### config.mk
export PLATFORM = asap7
export DESIGN_NAME = keypad_scanner
export DESIGN_NICKNAME = d
export VERILOG_FILES = /design/src/rtl/pong_kbd_pkg.sv /design/src/rtl/keypad_debounce.sv /design/src/rtl/keypad_scanner.sv
export SDC_FILE = /design/constraint.sdc
export NUM_CORES = 1
export LEC_CHECK = 0
export ABC_CLOCK_PERIOD_IN_PS = 280
export BUFFER_PORTS_ARGS = -buffer_cell BUFx4_ASAP7_75t_R
export CAP_MARGIN = 10
export CORE_ASPECT_RATIO = 0.9
export CORE_MARGIN = 1
export CORE_UTILIZATION = 35
export CORNER = BC
export DETAILED_ROUTE_END_ITERATION = 7
export HOLD_SLACK_MARGIN = 5.0
export SLEW_MARGIN = 25
export SYNTH_ARGS = -nofsm -noshare
export SYNTH_HDL_FRONTEND = slang
export SYNTH_SLANG_ARGS = --single-unit
### constraint.sdc
# times in ps, capacitances in fF
create_clock -name i_clk -period 280 [get_ports i_clk]
set_clock_uncertainty 20 [all_clocks]
set_input_delay 42 -clock i_clk [delete_from_list [all_inputs] [get_ports i_clk]]
set_output_delay 42 -clock i_clk [all_outputs]
set_load 3 [all_outputs]
### src/rtl/pong_kbd_pkg.sv
// pong_kbd_pkg: shared types and helpers for the Pong keypad scanner.
//   scan_state_t  : scanner FSM states
//   KEY_NONE      : 5-bit scan result meaning "no key" (MSB set)
//   lowest_key()  : lowest set bit index of a 16-bit scan map, or KEY_NONE
package pong_kbd_pkg;

    localparam int NUM_ROWS = 4;
    localparam int NUM_COLS = 4;

    typedef enum logic [1:0] {
        ST_DRIVE  = 2'd0,
        ST_SAMPLE = 2'd1,
        ST_EVAL   = 2'd2
    } scan_state_t;

    localparam logic [4:0] KEY_NONE = 5'b1_0000;

    function automatic logic [4:0] lowest_key(input logic [15:0] map);
        logic [4:0] k;
        k = KEY_NONE;
        // Walk downwards so the last hit written is the lowest index.
        for (int i = 15; i >= 0; i--) begin
            if (map[i]) k = {1'b0, i[3:0]};
        end
        return k;
    endfunction

endpackage

### src/rtl/keypad_debounce.sv
// keypad_debounce: accepts a scan result only after DEBOUNCE_SCANS identical
// consecutive scans, then updates the held key outputs.
// Optional feature macro: KEYPAD_STROBE_EN (adds o_key_strobe).
// Ports:
//   i_clk, i_rst_n   clock, async active-low reset
//   i_eval           one-cycle strobe, i_result valid
//   i_result [4:0]   scan result (KEY_NONE when no key)
//   o_key [3:0]      last accepted key index
//   o_keypressed     high while an accepted key is held
//   o_key_strobe     (KEYPAD_STROBE_EN) one-cycle pulse on a new accepted press
module keypad_debounce
    import pong_kbd_pkg::*;
#(
    parameter int DEBOUNCE_SCANS = 4
) (
    input  logic       i_clk,
    input  logic       i_rst_n,
    input  logic       i_eval,
    input  logic [4:0] i_result,
    output logic [3:0] o_key,
`ifdef KEYPAD_STROBE_EN
    output logic       o_key_strobe,
`endif
    output logic       o_keypressed
);

    localparam logic [3:0] DS = 4'(DEBOUNCE_SCANS);

    logic [4:0] r_cand;
    logic [3:0] r_cnt;
    logic [3:0] r_key;
    logic       r_kp;
    logic [3:0] w_cnt_nxt;
    logic       w_accept;

    always_comb begin
        w_cnt_nxt = 4'd1;
        if (i_result == r_cand) begin
            w_cnt_nxt = (r_cnt >= DS) ? DS : r_cnt + 4'd1;
        end
        w_accept = i_eval && (w_cnt_nxt == DS);
    end

    always_ff @(posedge i_clk or negedge i_rst_n) begin
        if (!i_rst_n) begin
            r_cand <= KEY_NONE;
            r_cnt  <= 4'd0;
            r_key  <= 4'd0;
            r_kp   <= 1'b0;
        end else if (i_eval) begin
            r_cand <= i_result;
            r_cnt  <= w_cnt_nxt;
            if (w_accept) begin
                if (!i_result[4]) begin
                    r_key <= i_result[3:0];
                    r_kp  <= 1'b1;
                end else begin
                    r_kp  <= 1'b0;
                end
            end
        end
    end

`ifdef KEYPAD_STROBE_EN
    logic r_strobe;

    // A re-accept of the key already held is not a new press.
    always_ff @(posedge i_clk or negedge i_rst_n) begin
        if (!i_rst_n) begin
            r_strobe <= 1'b0;
        end else begin
            r_strobe <= w_accept && !i_result[4] &&
                        (!r_kp || (r_key != i_result[3:0]));
        end
    end

    assign o_key_strobe = r_strobe;
`endif

    assign o_key        = r_key;
    assign o_keypressed = r_kp;

endmodule

### src/rtl/keypad_scanner.sv
// keypad_scanner: scans a 4x4 active-low matrix keypad, debounces it and
// presents the accepted key index and a held flag.
// Optional feature macro: KEYPAD_STROBE_EN (adds o_key_strobe).
// Ports:
//   i_clk          system clock
//   i_rst_n        async active-low reset
//   i_row [3:0]    keypad rows, active-low, asynchronous
//   o_col [3:0]    column drive, active-low, one-cold
//   o_key [3:0]    accepted key index (row*4 + col)
//   o_keypressed   high while an accepted key is held
//   o_key_strobe   (KEYPAD_STROBE_EN) one-cycle pulse on a new accepted press
//
// state     | meaning
// ----------+-----------------------------------------------------------
// ST_DRIVE  | column driven, dwell counter running 0..DWELL-2
// ST_SAMPLE | dwell counter at DWELL-1, rows captured, column advances
// ST_EVAL   | full map complete, result to debouncer, map cleared
module keypad_scanner
    import pong_kbd_pkg::*;
#(
    parameter int CLK_HZ         = 50_000_000,
    parameter int COL_HZ         = 4_000,
    parameter int DEBOUNCE_SCANS = 4
) (
    input  logic       i_clk,
    input  logic       i_rst_n,
    input  logic [3:0] i_row,
    output logic [3:0] o_col,
    output logic [3:0] o_key,
`ifdef KEYPAD_STROBE_EN
    output logic       o_key_strobe,
`endif
    output logic       o_keypressed
);

    localparam int DWELL_RAW = CLK_HZ / COL_HZ;
    localparam int DWELL     = (DWELL_RAW < 4) ? 4 : DWELL_RAW;
    localparam int CW        = $clog2(DWELL);
    localparam logic [CW-1:0] CNT_PRE = CW'(DWELL - 2);

    logic [3:0]  r_row_meta;
    logic [3:0]  r_row_sync;
    scan_state_t r_state;
    scan_state_t w_next;
    logic [CW-1:0] r_cnt;
    logic [1:0]  r_col;
    logic [15:0] r_map;
    logic [15:0] w_col_hits;
    logic [4:0]  w_result;
    logic        w_eval;

    always_ff @(posedge i_clk or negedge i_rst_n) begin
        if (!i_rst_n) begin
            r_row_meta <= 4'hF;
            r_row_sync <= 4'hF;
        end else begin
            r_row_meta <= i_row;
            r_row_sync <= r_row_meta;
        end
    end

    always_ff @(posedge i_clk or negedge i_rst_n) begin
        if (!i_rst_n) r_state <= ST_DRIVE;
        else          r_state <= w_next;
    end

    always_comb begin
        w_next = r_state;
        w_eval = 1'b0;
        case (r_state)
            ST_DRIVE:  if (r_cnt == CNT_PRE) w_next = ST_SAMPLE;
            ST_SAMPLE: w_next = (r_col == 2'd3) ? ST_EVAL : ST_DRIVE;
            ST_EVAL: begin
                w_eval = 1'b1;
                w_next = ST_DRIVE;
            end
            default:   w_next = ST_DRIVE;
        endcase
    end

    // Hits for the currently driven column, placed at bit row*4+col.
    always_comb begin
        w_col_hits = 16'd0;
        for (int r = 0; r < NUM_ROWS; r++) begin
            w_col_hits[{r[1:0], r_col}] = ~r_row_sync[r];
        end
    end

    always_ff @(posedge i_clk or negedge i_rst_n) begin
        if (!i_rst_n) begin
            r_cnt <= '0;
            r_col <= 2'd0;
            r_map <= 16'd0;
        end else begin
            case (r_state)
                ST_DRIVE: r_cnt <= r_cnt + 1'b1;
                ST_SAMPLE: begin
                    r_cnt <= '0;
                    r_col <= r_col + 2'd1;
                    r_map <= r_map | w_col_hits;
                end
                ST_EVAL:  r_map <= 16'd0;
                default: begin
                    r_cnt <= '0;
                    r_col <= 2'd0;
                    r_map <= 16'd0;
                end
            endcase
        end
    end

    assign o_col    = ~(4'b0001 << r_col);
    assign w_result = lowest_key(r_map);

    keypad_debounce #(
        .DEBOUNCE_SCANS(DEBOUNCE_SCANS)
    ) u_debounce (
        .i_clk        (i_clk),
        .i_rst_n      (i_rst_n),
        .i_eval       (w_eval),
        .i_result     (w_result),
        .o_key        (o_key),
`ifdef KEYPAD_STROBE_EN
        .o_key_strobe (o_key_strobe),
`endif
        .o_keypressed (o_keypressed)
    );

endmodule

### asap7_excerpts/config.mk
# Excerpt of asap7/config.mk
# A value set with ?= is a default, which the design's own settings replace.
export DONT_USE_CELLS          = *x1p*_ASAP7* *xp*_ASAP7*
export DONT_USE_CELLS          += SDF* ICG*
export IO_PLACER_H             ?= M4
export IO_PLACER_V             ?= M5
export PLACE_DENSITY ?= 0.60
export MIN_ROUTING_LAYER       ?= M2
export MIN_CLK_ROUTING_LAYER   ?= M4
export MAX_ROUTING_LAYER       ?= M7
### asap7_excerpts/tech.lef
# Excerpt of asap7/lef/asap7_tech_1x_201209.lef
LAYER M2
  TYPE ROUTING ;
  DIRECTION HORIZONTAL ;
  WIDTH 0.018 ;
  PITCH 0.045 0.036 ;
END M2
LAYER M3
  TYPE ROUTING ;
  DIRECTION VERTICAL ;
  PITCH 0.036 ;
  WIDTH 0.018 ;
END M3
LAYER M4
  TYPE ROUTING ;
  DIRECTION HORIZONTAL ;
  PITCH 0.048 ;
  WIDTH 0.024 ;
END M4
LAYER M5
  TYPE ROUTING ;
  DIRECTION VERTICAL ;
  PITCH 0.048 ;
  WIDTH 0.024 ;
END M5
LAYER M6
  TYPE ROUTING ;
  DIRECTION HORIZONTAL ;
  PITCH 0.064 ;
  WIDTH 0.032 ;
END M6
LAYER M7
  TYPE ROUTING ;
  DIRECTION VERTICAL ;
  PITCH 0.064 ;
  WIDTH 0.032 ;
  TYPE ROUTING ;
  DIRECTION VERTICAL ;
END M7
# Excerpt of asap7/lef/asap7sc7p5t_28_R_1x_220121a.lef
SITE asap7sc7p5t
  CLASS CORE ;
  SIZE 0.054 BY 0.270 ;
END asap7sc7p5t
### asap7_excerpts/setRC.tcl
# Excerpt of asap7/setRC.tcl
# Resistance in kohm and capacitance in fF, per um of wire. Final timing uses extracted values instead.
set_layer_rc -layer M2 -resistance 4.62311E-02 -capacitance 1.84542E-01
set_layer_rc -layer M3 -resistance 3.63251E-02 -capacitance 1.53955E-01
set_layer_rc -layer M4 -resistance 2.03083E-02 -capacitance 1.89434E-01
set_layer_rc -layer M5 -resistance 1.93005E-02 -capacitance 1.71593E-01
set_layer_rc -layer M6 -resistance 1.18619E-02 -capacitance 1.76146E-01
set_layer_rc -layer M7 -resistance 1.25311E-02 -capacitance 1.47030E-01
set_wire_rc -signal -resistance 3.23151E-02 -capacitance 1.73323E-01
set_wire_rc -clock -resistance 5.13971E-02 -capacitance 1.44549E-01
### asap7_excerpts/cells.lib
/* Excerpt of the cell library that the flow read, with its values unchanged. It holds, for a
   selection of cell families, the type with the most instances after synthesis of the first run.
   Some cells of the worst setup path after synthesis of the first run are included. Delay tables
   are given for some arcs of that path. Of an arc's conditions, only those that set its delay on
   the path are kept. Further tables are examples, with their first few index points only. All files
   have the units and conditions of the first. Other cells, attributes and tables are omitted. */
/* asap7/lib/NLDM/asap7sc7p5t_INVBUF_RVT_FF_nldm_220122.lib.gz */
library (asap7sc7p5t_INVBUF_RVT_FF_nldm_211120) {
  delay_model : table_lookup;
  capacitive_load_unit (1,ff);
  leakage_power_unit : "1pW";
  time_unit : "1ps";
  voltage_unit : "1V";
  nom_temperature : 0;
  nom_voltage : 0.77;
  operating_conditions (PVT_0P77V_0C) {
    process : 1;
    temperature : 0;
    voltage : 0.77;
  }
  power_lut_template (power_template_7x7_x1) {
    variable_1 : input_transition_time;
    variable_2 : total_output_net_capacitance;
  }
  cell (INVx1_ASAP7_75t_R) {
    area : 0.04374;
    leakage_power () {
      value : 32.6162;
    }
    pin (Y) {
      direction : output;
      function : "!A";
      internal_power () {
        related_pin : "A";
        rise_power (power_template_7x7_x1) {
          index_1 ("5, 10");
          index_2 ("0.72, 1.44");
          values ( \
            "0.156114, 0.160783", \
            "0.150311, 0.153121" \
          );
        }
      }
    }
    pin (A) {
      direction : input;
      capacitance : 0.683716;
      rise_capacitance : 0.683678;
      fall_capacitance : 0.683716;
    }
  }
}
/* asap7/lib/NLDM/asap7sc7p5t_OA_RVT_FF_nldm_211120.lib.gz */
library (asap7sc7p5t_OA_RVT_FF_nldm_211120) {
  lu_table_template (delay_template_7x7_x1) {
    variable_1 : input_net_transition;
    variable_2 : total_output_net_capacitance;
  }
  cell (OAI21x1_ASAP7_75t_R) {
    area : 0.11664;
    pin (Y) {
      direction : output;
      function : "(!A1 * !A2) + (!B)";
      timing () {
        related_pin : "B";
        timing_sense : negative_unate;
        timing_type : combinational;
        when : "(!A1 * A2)";
        cell_rise (delay_template_7x7_x1) {
          index_1 ("5, 10, 20, 40, 80, 160, 320");
          index_2 ("0.72, 1.44, 2.88, 5.76, 11.52, 23.04, 46.08");
          values ( \
            "4.5153, 5.54415, 7.57303, 11.4357, 19.1459, 34.3898, 64.7947", \
            "5.77036, 7.0775, 9.24196, 13.1404, 20.8487, 36.113, 66.6582", \
            "7.50921, 9.28714, 12.1151, 16.6274, 24.3531, 39.5391, 69.91", \
            "9.86958, 12.2873, 16.1448, 22.1334, 31.2917, 46.626, 77.0045", \
            "13.2078, 16.3835, 21.5228, 29.6533, 41.9807, 60.5372, 91.1939", \
            "17.9193, 22.0923, 29.0096, 39.9201, 56.6237, 81.5074, 118.539", \
            "24.5461, 30.0234, 39.1347, 53.7712, 76.0547, 110.118, 159.793" \
          );
        }
      }
    }
    pin (A1) {
      direction : input;
      capacitance : 1.23921;
      rise_capacitance : 1.23921;
      fall_capacitance : 1.22492;
    }
    pin (A2) {
      direction : input;
      capacitance : 1.07892;
      rise_capacitance : 1.07761;
      fall_capacitance : 1.07892;
    }
    pin (B) {
      direction : input;
      capacitance : 1.37889;
      rise_capacitance : 1.37827;
      fall_capacitance : 1.37889;
    }
  }
}
/* asap7/lib/NLDM/asap7sc7p5t_SIMPLE_RVT_FF_nldm_211120.lib.gz */
library (asap7sc7p5t_SIMPLE_RVT_FF_nldm_250407) {
  lu_table_template (delay_template_7x7) {
    variable_1 : input_net_transition;
    variable_2 : total_output_net_capacitance;
  }
  cell (AND2x2_ASAP7_75t_R) {
    area : 0.08748;
    cell_leakage_power : 91.3895;
    leakage_power () {
      value : 91.3895;
    }
    pin (Y) {
      direction : output;
      function : "(A * B)";
    }
    pin (A) {
      direction : input;
      capacitance : 0.565527;
      rise_capacitance : 0.565527;
      fall_capacitance : 0.554236;
    }
    pin (B) {
      direction : input;
      capacitance : 0.577011;
      rise_capacitance : 0.576139;
      fall_capacitance : 0.577011;
    }
  }
  cell (AND5x2_ASAP7_75t_R) {
    area : 0.2916;
    pin (Y) {
      direction : output;
      function : "(A * B * C * D * E)";
      timing () {
        related_pin : "E";
        timing_sense : positive_unate;
        timing_type : combinational;
        cell_rise (delay_template_7x7) {
          index_1 ("5, 10, 20, 40, 80, 160, 320");
          index_2 ("5.76, 11.52, 23.04, 46.08, 92.16, 184.32, 368.64");
          values ( \
            "35.9003, 44.987, 61.1572, 91.8857, 152.695, 274.155, 516.956", \
            "36.7176, 45.8078, 61.9676, 92.703, 153.517, 274.996, 517.848", \
            "37.9501, 47.04, 63.2101, 93.9456, 154.758, 276.242, 519.095", \
            "39.7124, 48.8193, 65.0136, 95.7728, 156.586, 278.061, 520.869", \
            "41.7991, 51.0256, 67.3478, 98.1788, 159.009, 280.44, 523.337", \
            "43.8943, 53.3024, 69.7457, 100.691, 161.687, 283.104, 525.983", \
            "44.7968, 54.7121, 71.6465, 102.9, 163.937, 285.655, 528.368" \
          );
        }
      }
    }
    pin (A) {
      direction : input;
      capacitance : 1.08663;
      rise_capacitance : 1.08328;
      fall_capacitance : 1.08663;
    }
    pin (B) {
      direction : input;
      capacitance : 1.0386;
      rise_capacitance : 1.0386;
      fall_capacitance : 1.00759;
    }
    pin (C) {
      direction : input;
      capacitance : 1.07039;
      rise_capacitance : 1.07039;
      fall_capacitance : 1.03911;
    }
    pin (D) {
      direction : input;
      capacitance : 1.03709;
      rise_capacitance : 1.03709;
      fall_capacitance : 1.00225;
    }
    pin (E) {
      direction : input;
      capacitance : 1.02537;
      rise_capacitance : 1.02537;
      fall_capacitance : 0.990492;
    }
  }
  cell (NAND2x1_ASAP7_75t_R) {
    area : 0.08748;
    pin (Y) {
      direction : output;
      function : "(!A) + (!B)";
      timing () {
        related_pin : "B";
        timing_sense : negative_unate;
        timing_type : combinational;
        cell_fall (delay_template_7x7) {
          index_1 ("5, 10, 20, 40, 80, 160, 320");
          index_2 ("0.72, 1.44, 2.88, 5.76, 11.52, 23.04, 46.08");
          values ( \
            "5.07962, 6.60964, 9.56679, 15.401, 26.994, 50.1675, 96.4414", \
            "6.2146, 8.04685, 11.0664, 16.9149, 28.5445, 51.6913, 98.0291", \
            "7.52647, 9.95867, 13.8238, 19.9753, 31.6101, 54.7895, 101.113", \
            "9.01385, 12.2779, 17.3905, 25.3686, 37.7962, 60.9974, 107.375", \
            "10.4924, 14.7092, 21.5665, 32.2384, 48.427, 73.4517, 119.847", \
            "11.2839, 16.9624, 26.0131, 40.2937, 61.8858, 94.5008, 144.766", \
            "10.0819, 17.6799, 29.8127, 48.5209, 77.6413, 121.129, 186.739" \
          );
        }
      }
    }
    pin (A) {
      direction : input;
      capacitance : 1.07898;
      rise_capacitance : 1.07898;
      fall_capacitance : 1.04531;
    }
    pin (B) {
      direction : input;
      capacitance : 1.08055;
      rise_capacitance : 1.07894;
      fall_capacitance : 1.08055;
    }
  }
}
/* asap7/lib/NLDM/asap7sc7p5t_SEQ_RVT_FF_nldm_220123.lib */
library (asap7sc7p5t_SEQ_RVT_FF_nldm_220123) {
  power_lut_template (passive_power_template_7x1) {
    variable_1 : input_transition_time;
  }
  cell (DFFASRHQNx1_ASAP7_75t_R) {
    area : 0.37908;
    leakage_power () {
      value : 190.671;
    }
    pin (QN) {
      direction : output;
      function : "IQN";
    }
    pin (CLK) {
      direction : input;
      capacitance : 0.503152;
      rise_capacitance : 0.503152;
      fall_capacitance : 0.502958;
      internal_power () {
        when : "(!D * !RESETN * !SETN * !QN)";
        rise_power (passive_power_template_7x1) {
          index_1 ("5, 10, 20");
          values ( \
            "0.3345, 0.32966, 0.324972" \
          );
        }
      }
    }
    pin (D) {
      direction : input;
      capacitance : 0.623429;
      rise_capacitance : 0.623429;
      fall_capacitance : 0.620511;
    }
    pin (RESETN) {
      direction : input;
      capacitance : 0.802909;
      rise_capacitance : 0.802909;
      fall_capacitance : 0.800303;
    }
    pin (SETN) {
      direction : input;
      capacitance : 1.16446;
      rise_capacitance : 1.16211;
      fall_capacitance : 1.16446;
    }
    ff (IQN,IQNN) {
      clear : "!SETN";
      clocked_on : "CLK";
      next_state : "!D";
      preset : "!RESETN";
    }
  }
}
The excerpt's cells in the synthesized netlist of the first run
Cells by type: DFFASRHQNx1 (number 55, total area 20.849 µm²); INVx1 (number 39, total area 1.706 µm²); AND2x2 (number 15, total area 1.312 µm²); OAI21x1 (number 14, total area 1.633 µm²); NAND2x1 (number 13, total area 1.137 µm²); AND5x2 (number 1, total area 0.292 µm²); types not in the excerpt (27) (number 111, total area 11.883 µm²); total (number 248, total area 38.812 µm²).

Cell delays on the worst setup path before layout of the first run
OpenSTA, ideal clock, no wires.

Kind: reg2reg. Clock arrival at the launching flip-flop: 0.0 ps.

Arc by arc: DFFASRHQNx1 (timing arc CLK->QN, edges rise->rise, input slew 0.0 ps, fanout 4, load capacitance 2.95 fF, cell delay 45.0 ps, output arrival 45.0 ps); AND4x1 (timing arc B->Y, edges rise->rise, input slew 27.8 ps, fanout 2, load capacitance 1.64 fF, cell delay 28.0 ps, output arrival 73.0 ps); AND5x2 (timing arc E->Y, edges rise->rise, input slew 16.2 ps, fanout 6, load capacitance 4.10 fF, cell delay 34.9 ps, output arrival 107.9 ps); NAND2x1 (timing arc B->Y, edges rise->fall, input slew 20.2 ps, fanout 2, load capacitance 1.27 fF, cell delay 9.4 ps, output arrival 117.3 ps); OA21x2 (timing arc A2->Y, edges fall->fall, input slew 12.1 ps, fanout 1, load capacitance 0.65 fF, cell delay 17.6 ps, output arrival 134.9 ps); OA21x2 (timing arc A2->Y, edges fall->fall, input slew 6.3 ps, fanout 1, load capacitance 0.52 fF, cell delay 15.7 ps, output arrival 150.5 ps); OR5x1 (timing arc D->Y, edges fall->fall, input slew 5.8 ps, fanout 1, load capacitance 1.33 fF, cell delay 33.9 ps, output arrival 184.4 ps); BUFx6f (timing arc A->Y, edges fall->fall, input slew 14.7 ps, fanout 10, load capacitance 9.59 fF, cell delay 18.3 ps, output arrival 202.7 ps); OR4x1 (timing arc D->Y, edges fall->fall, input slew 11.7 ps, fanout 1, load capacitance 1.38 fF, cell delay 29.2 ps, output arrival 231.8 ps); OAI21x1 (timing arc B->Y, edges fall->rise, input slew 13.8 ps, fanout 1, load capacitance 0.62 fF, cell delay 6.2 ps, output arrival 238.1 ps).

Arrival time: 238.1 ps. Required time: 244.7 ps. Path slack: 6.7 ps.

==> results of run 1 <==
## registers in the layout, summed over array words and instances, names as in the netlist
name,count
r_state,2
r_col,2
r_row_meta,4
u_debounce.o_key,4
u_debounce.r_cnt,3
r_row_sync,4
r_cnt,14
r_map,16
u_debounce.o_keypressed,1
u_debounce.r_cand,5
## stage by stage
stage / setup slack [ps] / utilization (%) / std cells
after detailed placement: 4.58 / 42.2 / 396
after floorplan: 6.66 / - / 302
after global placement: 8.02 / 42.2 / 396
after global routing: 1.85 / 44.3 / 420
final: 6.23 / 44.3 / 420
after CTS: 0.0639 / 44.2 / 419
## worst max-delay path: stages, from the launching register on
cell and delay, ps:
DFFASRHQNx1 54, AND4x2 36, AND2x4 18, NAND2x1 8, OA21x2 18, OA21x2 16, OR5x1 35, BUFx3 18
OR4x1 30, OAI21x1 7
## cell usage after synthesis (all sizes together)
master	number
DFFASRHQN	55
INV	39
AND2	17
AND3	14
OAI21	14
AO32	13
NAND2	13
OA21	12
AO21	9
OR2	8
OR3	8
AND4	6
BUF	6
OR4	6
XOR2	6
AO22	4
AND5	3
NOR2	3
OA211	3
XNOR2	3
OR5	2
AOI21	1
NAND3	1
NOR3	1
TIEHI	1
## worst paths after layout
| kind | startpoint | end | slack (ps) | cells after the start |
|---|---|---|---|---|
| worst min register to register | r_row_meta[0] | r_row_sync[0] | 10 | 1 |
| min in group asynchronous | i_rst_n | r_cnt[13] | 16 | 3 |
| worst max register to register | r_map[5] | u_debounce.r_cnt[1] | 6 | 9 |
| worst max-delay path | r_map[5] | u_debounce.r_cnt[1] | 6 | 9 |
| max in group asynchronous | i_rst_n | u_debounce.r_cand[4] | 173 | 3 |
| worst min-delay path | r_row_meta[0] | r_row_sync[0] | 10 | 1 |
## metal layers
metal,GRT usage (%),up-vias,share of wire (%)
M6,0,0,0
M5,0.897,0,0.96
M1,-,992,-
M4,1.63,8,7.7
M3,9.88,102,49
M2,12.3,1422,42
M7,0,-,0
## logic make-up after synthesis
logic type / share of synthesized area (%)
other cells: 0.113
simple gates: 20.9
xor+xnor: 3.72
buf+inv: 5.71
compound gates: 15.9
flops: 53.7
## layout make-up
class / count / area share [%]
sequential: 55 / 43.8
multi-input combinational: 147 / 33.0
timing repair buffer: 44 / 8.05
tie: 55 / 5.05
tap: 72 / 4.41
inverter: 39 / 3.58
clock inverter: 3 / 1.13
clock buffer: 5 / 1.07
## power groups by stage
stage	Combinational (mW)	Sequential, mW	Clock [mW]
floorplan	0.00687	0.183	0
global placement	0.0154	0.184	0
detailed placement	0.0154	0.184	0
CTS	0.0199	0.178	0.163
global route	0.0217	0.178	0.170
finish	0.0201	0.178	0.160
## timing repair
action                                 CTS  global route
setup buffers                            0             1
setup endpoints to repair                0             5
endpoints found under the hold margin   50             0
hold buffers                            15             0
==> key figures, run 1 <==
Cells and area
  • Most frequent cells in the layout: DFFASRHQNx1 (55), TIEHIx1 (55), INVx1 (39)
  • Share of layout cells above drive strength 1: a little under a third
  • Area of the multi-input gates: about 16 um^2
  • Area Overhead vs Synth: 22.8%
  • Ant. Diodes: 0
  • Design area: between 40 and 50 um^2
  • Fill count: 545
  • Net count, final: approximately 350
  • Storage cell area: 20.8 um^2

Job
  • Max cap viols: 0

Route
  • Via count: roughly 2,500
  • M2 wire length: roughly 260 um
  • Drt wl/cell: between 1 and 1.5 um
  • Drt pass-1 iters: 4
  • M3 WL post-DR: between 300 and 400 um
  • Post-DRT Antenna Nets: 0
  • Iteration-0 DRC count of the detailed router: 111
  • DR vias/cell: ~6
  • Routed wire length: 626 um
  • WL M4: between 40 and 50 um
  • DR DRC count: 0

Hold path
  • Hold Crit Class: register to register

Floorplan
  • Rows: 36
  • Die height: between 10 and 15 um
  • I/O pins: 15
  • Initial core utilization: between 30% and 40%
  • Die area: around 160 um^2
  • Core area: 108 um^2
  • Die extent in x: around 13 um

Placed design
  • Post-detail-place hpwl: around 440 um
  • Port-buffer cells: 14
  • DP Area: 45.4 um^2
  • Final RePlAce weighted congestion: around 0.53

Pwr
  • Logic gate share of total power: between 5 and 6%
  • Sw Ratio: approximately 34%
  • Clk pwr share: about 45%
  • P_int: between 0.2 and 0.25 mW
  • Sw Pwr: 0.122 mW
  • LEAKAGE: about 25 nW
  • Worst vdd ir: 0.00353 V
  • Total power: ~0.36 mW
  • P per Cell Area: between 7000 and 8000 mW/mm^2
  • Reg power frac: between 40% and 50%

Synth
  • Sequential fraction of the synthesis area: 53.7%
  • Synth area leaders: DFFASRHQNx1 (54%), INVx1 (4.4%), OAI21x1 (4.2%), AO32x1 (3.9%), AND2x2 (3.4%)
  • Mapped Cells: 248
  • Post-synth top area cell: DFFASRHQNx1
  • Synth warn: 1
  • Cell Area, Synth: between 30 and 40 um^2
  • Synthesized flop and latch total: between 50 and 60
  • Count of cell types in the netlist: 33
  • Syn avg cell area: around 0.16 um^2
  • Post-synth top area share: 53.7%

CTS
  • Clock Tree Buf Depth: 2
  • Num Clock Sinks: 55
  • Number of H-tree levels: 2
  • Clock latency at the later pin of the worst-skew pair: between 40 and 50 ps
  • Worst-path clk slew: roughly 25 ps
  • CTS root buf: BUFx4
  • Number of gates resized after cts: 0
  • CTS Buf Count: 5
  • CTS tree: built

GRT
  • First-pass GRT wire length: around 1100 um
  • Aggregate global routing overflow: 0
  • Largest net degree at the start of global routing: 56
  • GRT Total Usage: a little over 5%
  • Number of global-route vias before repair: 2,347

STA
  • Worst Max-Slew Pin Slew: roughly 100 ps
  • Final hold vios: 0
  • Slew headroom: between 60% and 70%
  • Crit path time final: about 270 ps
  • Slew Limit Fails: 0
  • RSZ-0062 raised after global routing: no
  • Fmax: approximately 3700 MHz
  • Hold_ws: 9.65 ps
  • Fin crit share: between 90% and 100%
  • Final Setup Violations: 0
  • Fin Setup TNS: 0 ps

Critical path
  • Crit. End Element: register
  • Arrival @ worst endpoint: roughly 290 ps
  • Path type of the worst setup path: register to register
  • Max FO, Critical Path: 5
  • Worst Path Required: roughly 300 ps
  • CP startpoint kind: register

Outcome
  • Status: finished, final reports clean
(Power assumes the default switching activity.)
==> run 2, diff against run 1 <==
--- a/config.mk
+++ b/config.mk
@@ -6,7 +6,7 @@
 export NUM_CORES = 1
 export LEC_CHECK = 0
 export ABC_CLOCK_PERIOD_IN_PS = 280
-export BUFFER_PORTS_ARGS = -buffer_cell BUFx4_ASAP7_75t_R
+export BUFFER_PORTS_ARGS = -buffer_cell BUFx2_ASAP7_75t_R
 export CAP_MARGIN = 10
 export CORE_ASPECT_RATIO = 0.9
 export CORE_MARGIN = 1
==> run 2 against run 1 <==
  * Global-route usage grew 0.23 points
  * Critical path type unchanged
  * Maximum frequency decreased by 0.14%
  * Final area down 0.80%
  * Count of clock-buffer cells in the layout increased by 1
  * Cell count is 0.24% higher
  * Power rose by 4.5%
  * Highest routed layer unchanged
  * Sequential power barely moved
  * Sequential share of layout area is 0.35 points higher
==> key figures, run 2 (synthesized netlist as in run 1, its figures left out) <==
Critical path
  • FF-to-FF path depth: 9
  • Crit path largest cell delay: 47 ps
  • Arrival @ worst endpoint: between 200 and 300 ps
  • Crit. End Element: register
  • CP startpoint kind: register
  • Worst R2R Setup Slack: just under 6 ps
  • RR Startpoint: r_map[14]
  • Path type of the worst setup path: register to register
  • Worst setup path start: r_map[14]
  • Max FO, Critical Path: 5
  • CP cell instances: AND4x1 -> OR4x2 -> NAND2x1 -> AND2x2 -> XNOR2x2 -> OR5x1 -> BUFx6f -> OR4x1 -> OAI21x1
  • Slowest cell on the critical path: DFFASRHQNx1
  • Worst Path Required: a little under 300 ps
  • Worst R2R End: u_debounce.r_cnt[1]

Cells and area
  • Fill count: 564
  • Net count, final: between 300 and 400
  • Area Overhead vs Synth: 21.8%
  • Layout Utilization: 43.9%
  • Design area: about 47 um^2
  • Share of layout cells above drive strength 1: between 30% and 40%
  • Storage cell area: roughly 21 um^2
  • Most frequent cells in the layout: DFFASRHQNx1 (55), TIEHIx1 (55), INVx1 (39)
  • Top flop regs: r_map: 16 flops, r_cnt: 14 flops, u_debounce.r_cand: 5 flops
  • Ant. Diodes: 0
  • Biggest register: r_map
  • Area of the multi-input gates: ~16 um^2
  • Fin cells: roughly 420
  • Max FFs per register: 16

Pwr
  • P per Cell Area: around 8000 mW/mm^2
  • Worst vdd ir: roughly 0.0033 V
  • LEAKAGE: between 20 and 25 nW
  • Total power: roughly 0.37 mW

Hold path
  • Hold Crit Class: input port to register
  • Hold_sp: i_row[1]
  • Hold path cells: 4
  • Hold EP: r_row_meta[1]

STA
  • Slew headroom: between 60% and 70%
  • Final hold vios: 0
  • Final Setup Violations: 0
  • Final setup margin: 5.86 ps
  • Fmax: around 3600 MHz
  • Hold_ws: 7.42 ps
  • Fin crit share: between 90% and 100%
  • Slew Limit Fails: 0
  • Worst Max-Slew Pin Slew: about 110 ps
  • Crit path time final: 274 ps
  • Fin Setup TNS: 0 ps

GRT
  • Aggregate global routing overflow: 0
  • First-pass GRT wire length: around 1100 um
  • Number of global-route vias before repair: between 2,000 and 2,500
  • Largest net degree at the start of global routing: 32
  • GRT Total Usage: about 5.3%

Route
  • Routed wire length: ~660 um
  • Drt pass-1 iters: 4
  • DR DRC count: 0
  • Post-DRT Antenna Nets: 0
  • Iteration-0 DRC count of the detailed router: a little over 60
  • DR vias/cell: between 6 and 7
  • Drt wl/cell: about 1.6 um
  • Via count: around 2,600

Floorplan
  • I/O pins: 15
  • Initial core utilization: around 36%
  • Die extent in x: between 10 and 15 um
  • Rows: 36
  • Die area: approximately 160 um^2
  • Die height: 12.0 um
  • Core area: 108 um^2

CTS
  • CTS root buf: BUFx4
  • CTS tree: built
  • Clock latency at the later pin of the worst-skew pair: between 40 and 50 ps
  • Clock Tree Buf Depth: 2
  • CTS Buf Count: 5
  • Worst-path clk slew: approximately 27 ps
  • Number of gates resized after cts: 0
  • Number of H-tree levels: 2
  • Num Clock Sinks: 55

Placed design
  • Final RePlAce weighted congestion: 0.551
  • Port-buffer cells: 14
  • Placed insts: 394
  • DP Area: roughly 45 um^2
  • Post-detail-place hpwl: around 470 um
  • Pre-CTS setup slack: 9.34 ps

Job
  • Max cap viols: 0

Outcome
  • Status: finished, final reports clean
-- run 2: cell types whose count changed in the layout (fill, tap and decap cells not counted), sizes merged --
cell	change
CKINVDC	-1
BUF	+2
-- run 2: area by class of cell --
type	count	area share, %
Sequential cell	55	44.1
Multi-Input combinational cell	147	33.2
Timing Repair Buffer	45	7.53
Tie cell	55	5.09
Tap cell	72	4.44
Inverter	39	3.61
Clock buffer	6	1.57
Clock inverter	2	0.432
-- run 2: timing repair --
item | CTS | global route
hold buffers | 13 | 2
endpoints found under the hold margin | 24 | 2
setup buffers | 0 | 3
endpoints found under the setup margin | 0 | 1
-- run 2: report_power, final --
part	total, mW	switching (mW)	internal, mW	leakage, nW
Combinational	0.0202	0.0146	0.00559	18.2
Sequential	0.178	0.00144	0.176	5.72
Clock	0.176	0.102	0.0736	0.772
Total	0.373	0.118	0.255	24.7
-- run 2: layer usage --
metal	vias to the layer above	GRT usage (%)	routed length, um
M2	1477	13.2	283
M6	0	0	0
M5	0	0.820	6
M1	994	-	-
M4	7	1.76	47
M7	-	0	0
M3	89	10.1	322
-- run 2: worst max-delay path by stage --
stage                     endpoint  slack, ps  cells after the start
3_5_place_dp   u_debounce.r_cnt[1]          9                      9
2_1_floorplan  u_debounce.r_cnt[1]          7                      9
4_1_cts        u_debounce.r_cnt[1]          5                      9
3_3_place_gp   u_debounce.r_cnt[1]         13                      9
5_1_grt        u_debounce.r_cnt[1]         -1                      9
6_report       u_debounce.r_cnt[1]          6                      9
-- run 2: critical path, delay by kind of cell, from the launching register on --
family          cells  cell delay, ps
simple gates        6             143
flops               1              47
xor+xnor            1              25
buf+inv             1              17
compound gates      1               6
==> run 3, diff against run 2 <==
--- a/config.mk
+++ b/config.mk
@@ -5,7 +5,7 @@
 export SDC_FILE = /design/constraint.sdc
 export NUM_CORES = 1
 export LEC_CHECK = 0
-export ABC_CLOCK_PERIOD_IN_PS = 280
+export ABC_CLOCK_PERIOD_IN_PS = 240
 export BUFFER_PORTS_ARGS = -buffer_cell BUFx2_ASAP7_75t_R
 export CAP_MARGIN = 10
 export CORE_ASPECT_RATIO = 0.9
==> constraint.sdc (replaced) <==
# times in ps, capacitances in fF
create_clock -name i_clk -period 240 [get_ports i_clk]
set_clock_uncertainty 20 [all_clocks]
set_input_delay 48 -clock i_clk [delete_from_list [all_inputs] [get_ports i_clk]]
set_output_delay 48 -clock i_clk [all_outputs]
set_load 3 [all_outputs]
==> run 3 against run 2 <==
  * The run now ends with setup timing unresolved
  * Via count increased by 3.0%
  * Die area unchanged
  * Routed wire length increased by 1.1%
  * Utilization increased by 1.0 points
==> key figures, run 3 (synthesized netlist as in run 1, its figures left out) <==
STA
  • Final Setup Violations: 8
  • Fin crit share: 112%
  • Worst Max-Slew Pin Slew: between 100 and 150 ps
  • Slew Limit Fails: 0
  • Final hold vios: 0
  • Slew headroom: between 60% and 70%
  • Fmax: 3730 MHz
  • Crit path time final: 268 ps
  • RSZ-0062 raised after global routing: yes
  • Final setup margin: -28.2 ps

Critical path
  • CP startpoint kind: register
  • CP cell instances: AND4x1 -> OR4x2 -> NAND2x1 -> AND2x2 -> XNOR2x2 -> OR5x1 -> BUFx6f -> OR4x1 -> OAI21x1
  • Path type of the worst setup path: register to register
  • Max FO, Critical Path: 10
  • Crit path largest cell delay: between 50 and 60 ps
  • Arrival @ worst endpoint: between 200 and 300 ps
  • Buf/Inv on CP: 1
  • Crit. End Element: register
  • Cell family with most CP delay: simple AND/OR/NAND/NOR gates
  • Slowest cell on the critical path: DFFASRHQNx1
  • Worst Path Required: roughly 250 ps

Cells and area
  • Ant. Diodes: 0
  • Top flop regs: r_map: 16 flops, r_cnt: 14 flops, u_debounce.r_cand: 5 flops
  • Area of the multi-input gates: around 16 um^2
  • Net count, final: between 300 and 400
  • Biggest register: r_map
  • Storage cell area: 20.8 um^2
  • Max FFs per register: 16
  • Layout Utilization: approximately 45%
  • Area Overhead vs Synth: 24.6%
  • Most frequent cells in the layout: DFFASRHQNx1 (55), TIEHIx1 (55), INVx1 (39)
  • Fill count: 554
  • Share of layout cells above drive strength 1: between 30% and 40%

Floorplan
  • Rows: 36
  • Die height: about 12 um
  • I/O pins: 15
  • Die area: 157 um^2
  • Die extent in x: 13.1 um
  • Core area: ~110 um^2
  • Initial core utilization: approximately 36%

Pwr
  • LEAKAGE: 26.5 nW
  • Worst vdd ir: between 0.004 and 0.005 V
  • Total power: a little over 0.4 mW
  • P per Cell Area: 8470 mW/mm^2

Outcome
  • Status: complete, but fails checks
  • Failing checks: setup timing

GRT
  • Number of global-route vias before repair: 2,436
  • First-pass GRT wire length: around 1100 um
  • Largest net degree at the start of global routing: 29
  • GRT Total Usage: 5.37%
  • Aggregate global routing overflow: 0

Route
  • Post-DRT Antenna Nets: 0
  • Drt pass-1 iters: 3
  • Via count: 2,644
  • Iteration-0 DRC count of the detailed router: 54
  • DR DRC count: 0
  • DR vias/cell: between 6 and 7
  • Routed wire length: approximately 670 um
  • Drt wl/cell: 1.54 um

Placed design
  • Pre-CTS setup slack: -25.0 ps
  • Post-detail-place hpwl: slightly below 500 um
  • Final RePlAce weighted congestion: around 0.53
  • Port-buffer cells: 14

Hold path
  • Hold Crit Class: input port to async pin

Job
  • Max cap viols: 0

CTS
  • Clock Tree Buf Depth: 2
  • Number of gates resized after cts: 0
  • Clock latency at the later pin of the worst-skew pair: between 40 and 50 ps
  • Worst-path clk slew: approximately 24 ps
  • CTS Buf Count: 5
  • CTS root buf: BUFx4
  • CTS tree: built
  • Number of H-tree levels: 2
  • Num Clock Sinks: 55
## run 3: cell count changes in the layout (fill, tap and decap cells not counted), sizes merged
cell,before,now
BUF,51,63
INV,41,42
## run 3: repair_timing
item / CTS / global route
setup buffers: 2 / 1
hold buffers: 13 / 0
pin swaps: 1 / 0
endpoints found under the setup margin: 9 / 9
endpoints found under the hold margin: 21 / 0
## run 3: path summary, 6_finish.rpt
kind | startpoint | endpoint | slack (ps) | depth (start not counted)
max reg2reg | r_map[14] | u_debounce.r_cnt[1] | -28 | 9
min reg2reg | r_row_meta[0] | r_row_sync[0] | 12 | 1
min in group i_clk | r_row_meta[0] | r_row_sync[0] | 12 | 1
max in group asynchronous | i_rst_n | u_debounce.o_key[3] | 127 | 3
min | i_rst_n | r_cnt[2] | 7 | 2
max | r_map[14] | u_debounce.r_cnt[1] | -28 | 9
## run 3: layer usage
metal,GRT usage (%),wire [um],share of wire [%]
M5,0.897,7,1.0
M6,0,0,0
M2,13.7,287,43
M4,1.68,53,7.9
M3,10.1,320,48
M7,0,0,0
## run 3: stage by stage
stage / hold slack (ps) / instance area (um^2) / std cells / setup TNS, ps
after floorplan: 2.21 / 41.2 / 302 / -141
after global placement: 10.9 / 46.3 / 410 / -126
after detailed placement: 11.4 / 46.3 / 410 / -148
after CTS: 7.73 / 48.3 / 433 / -170
after global routing: 10.2 / 48.3 / 434 / -227
final: 7.07 / 48.3 / 434 / -165
## run 3: cell type report
cell class                 instances  area share (%)
timing repair buffer              58            9.80
clock inverter                     3           0.573
sequential                        55            43.1
tap                               72            4.34
tie                               55            4.98
inverter                          39            3.53
clock buffer                       5            1.06
multi-input combinational        147            32.6
## run 3: where the power goes
part           total [mW]  leakage [nW]  switching, mW  internal (mW)
Clock               0.179         0.593          0.119         0.0602
Combinational      0.0229          20.2         0.0169        0.00598
Sequential          0.207          5.72        0.00169          0.206
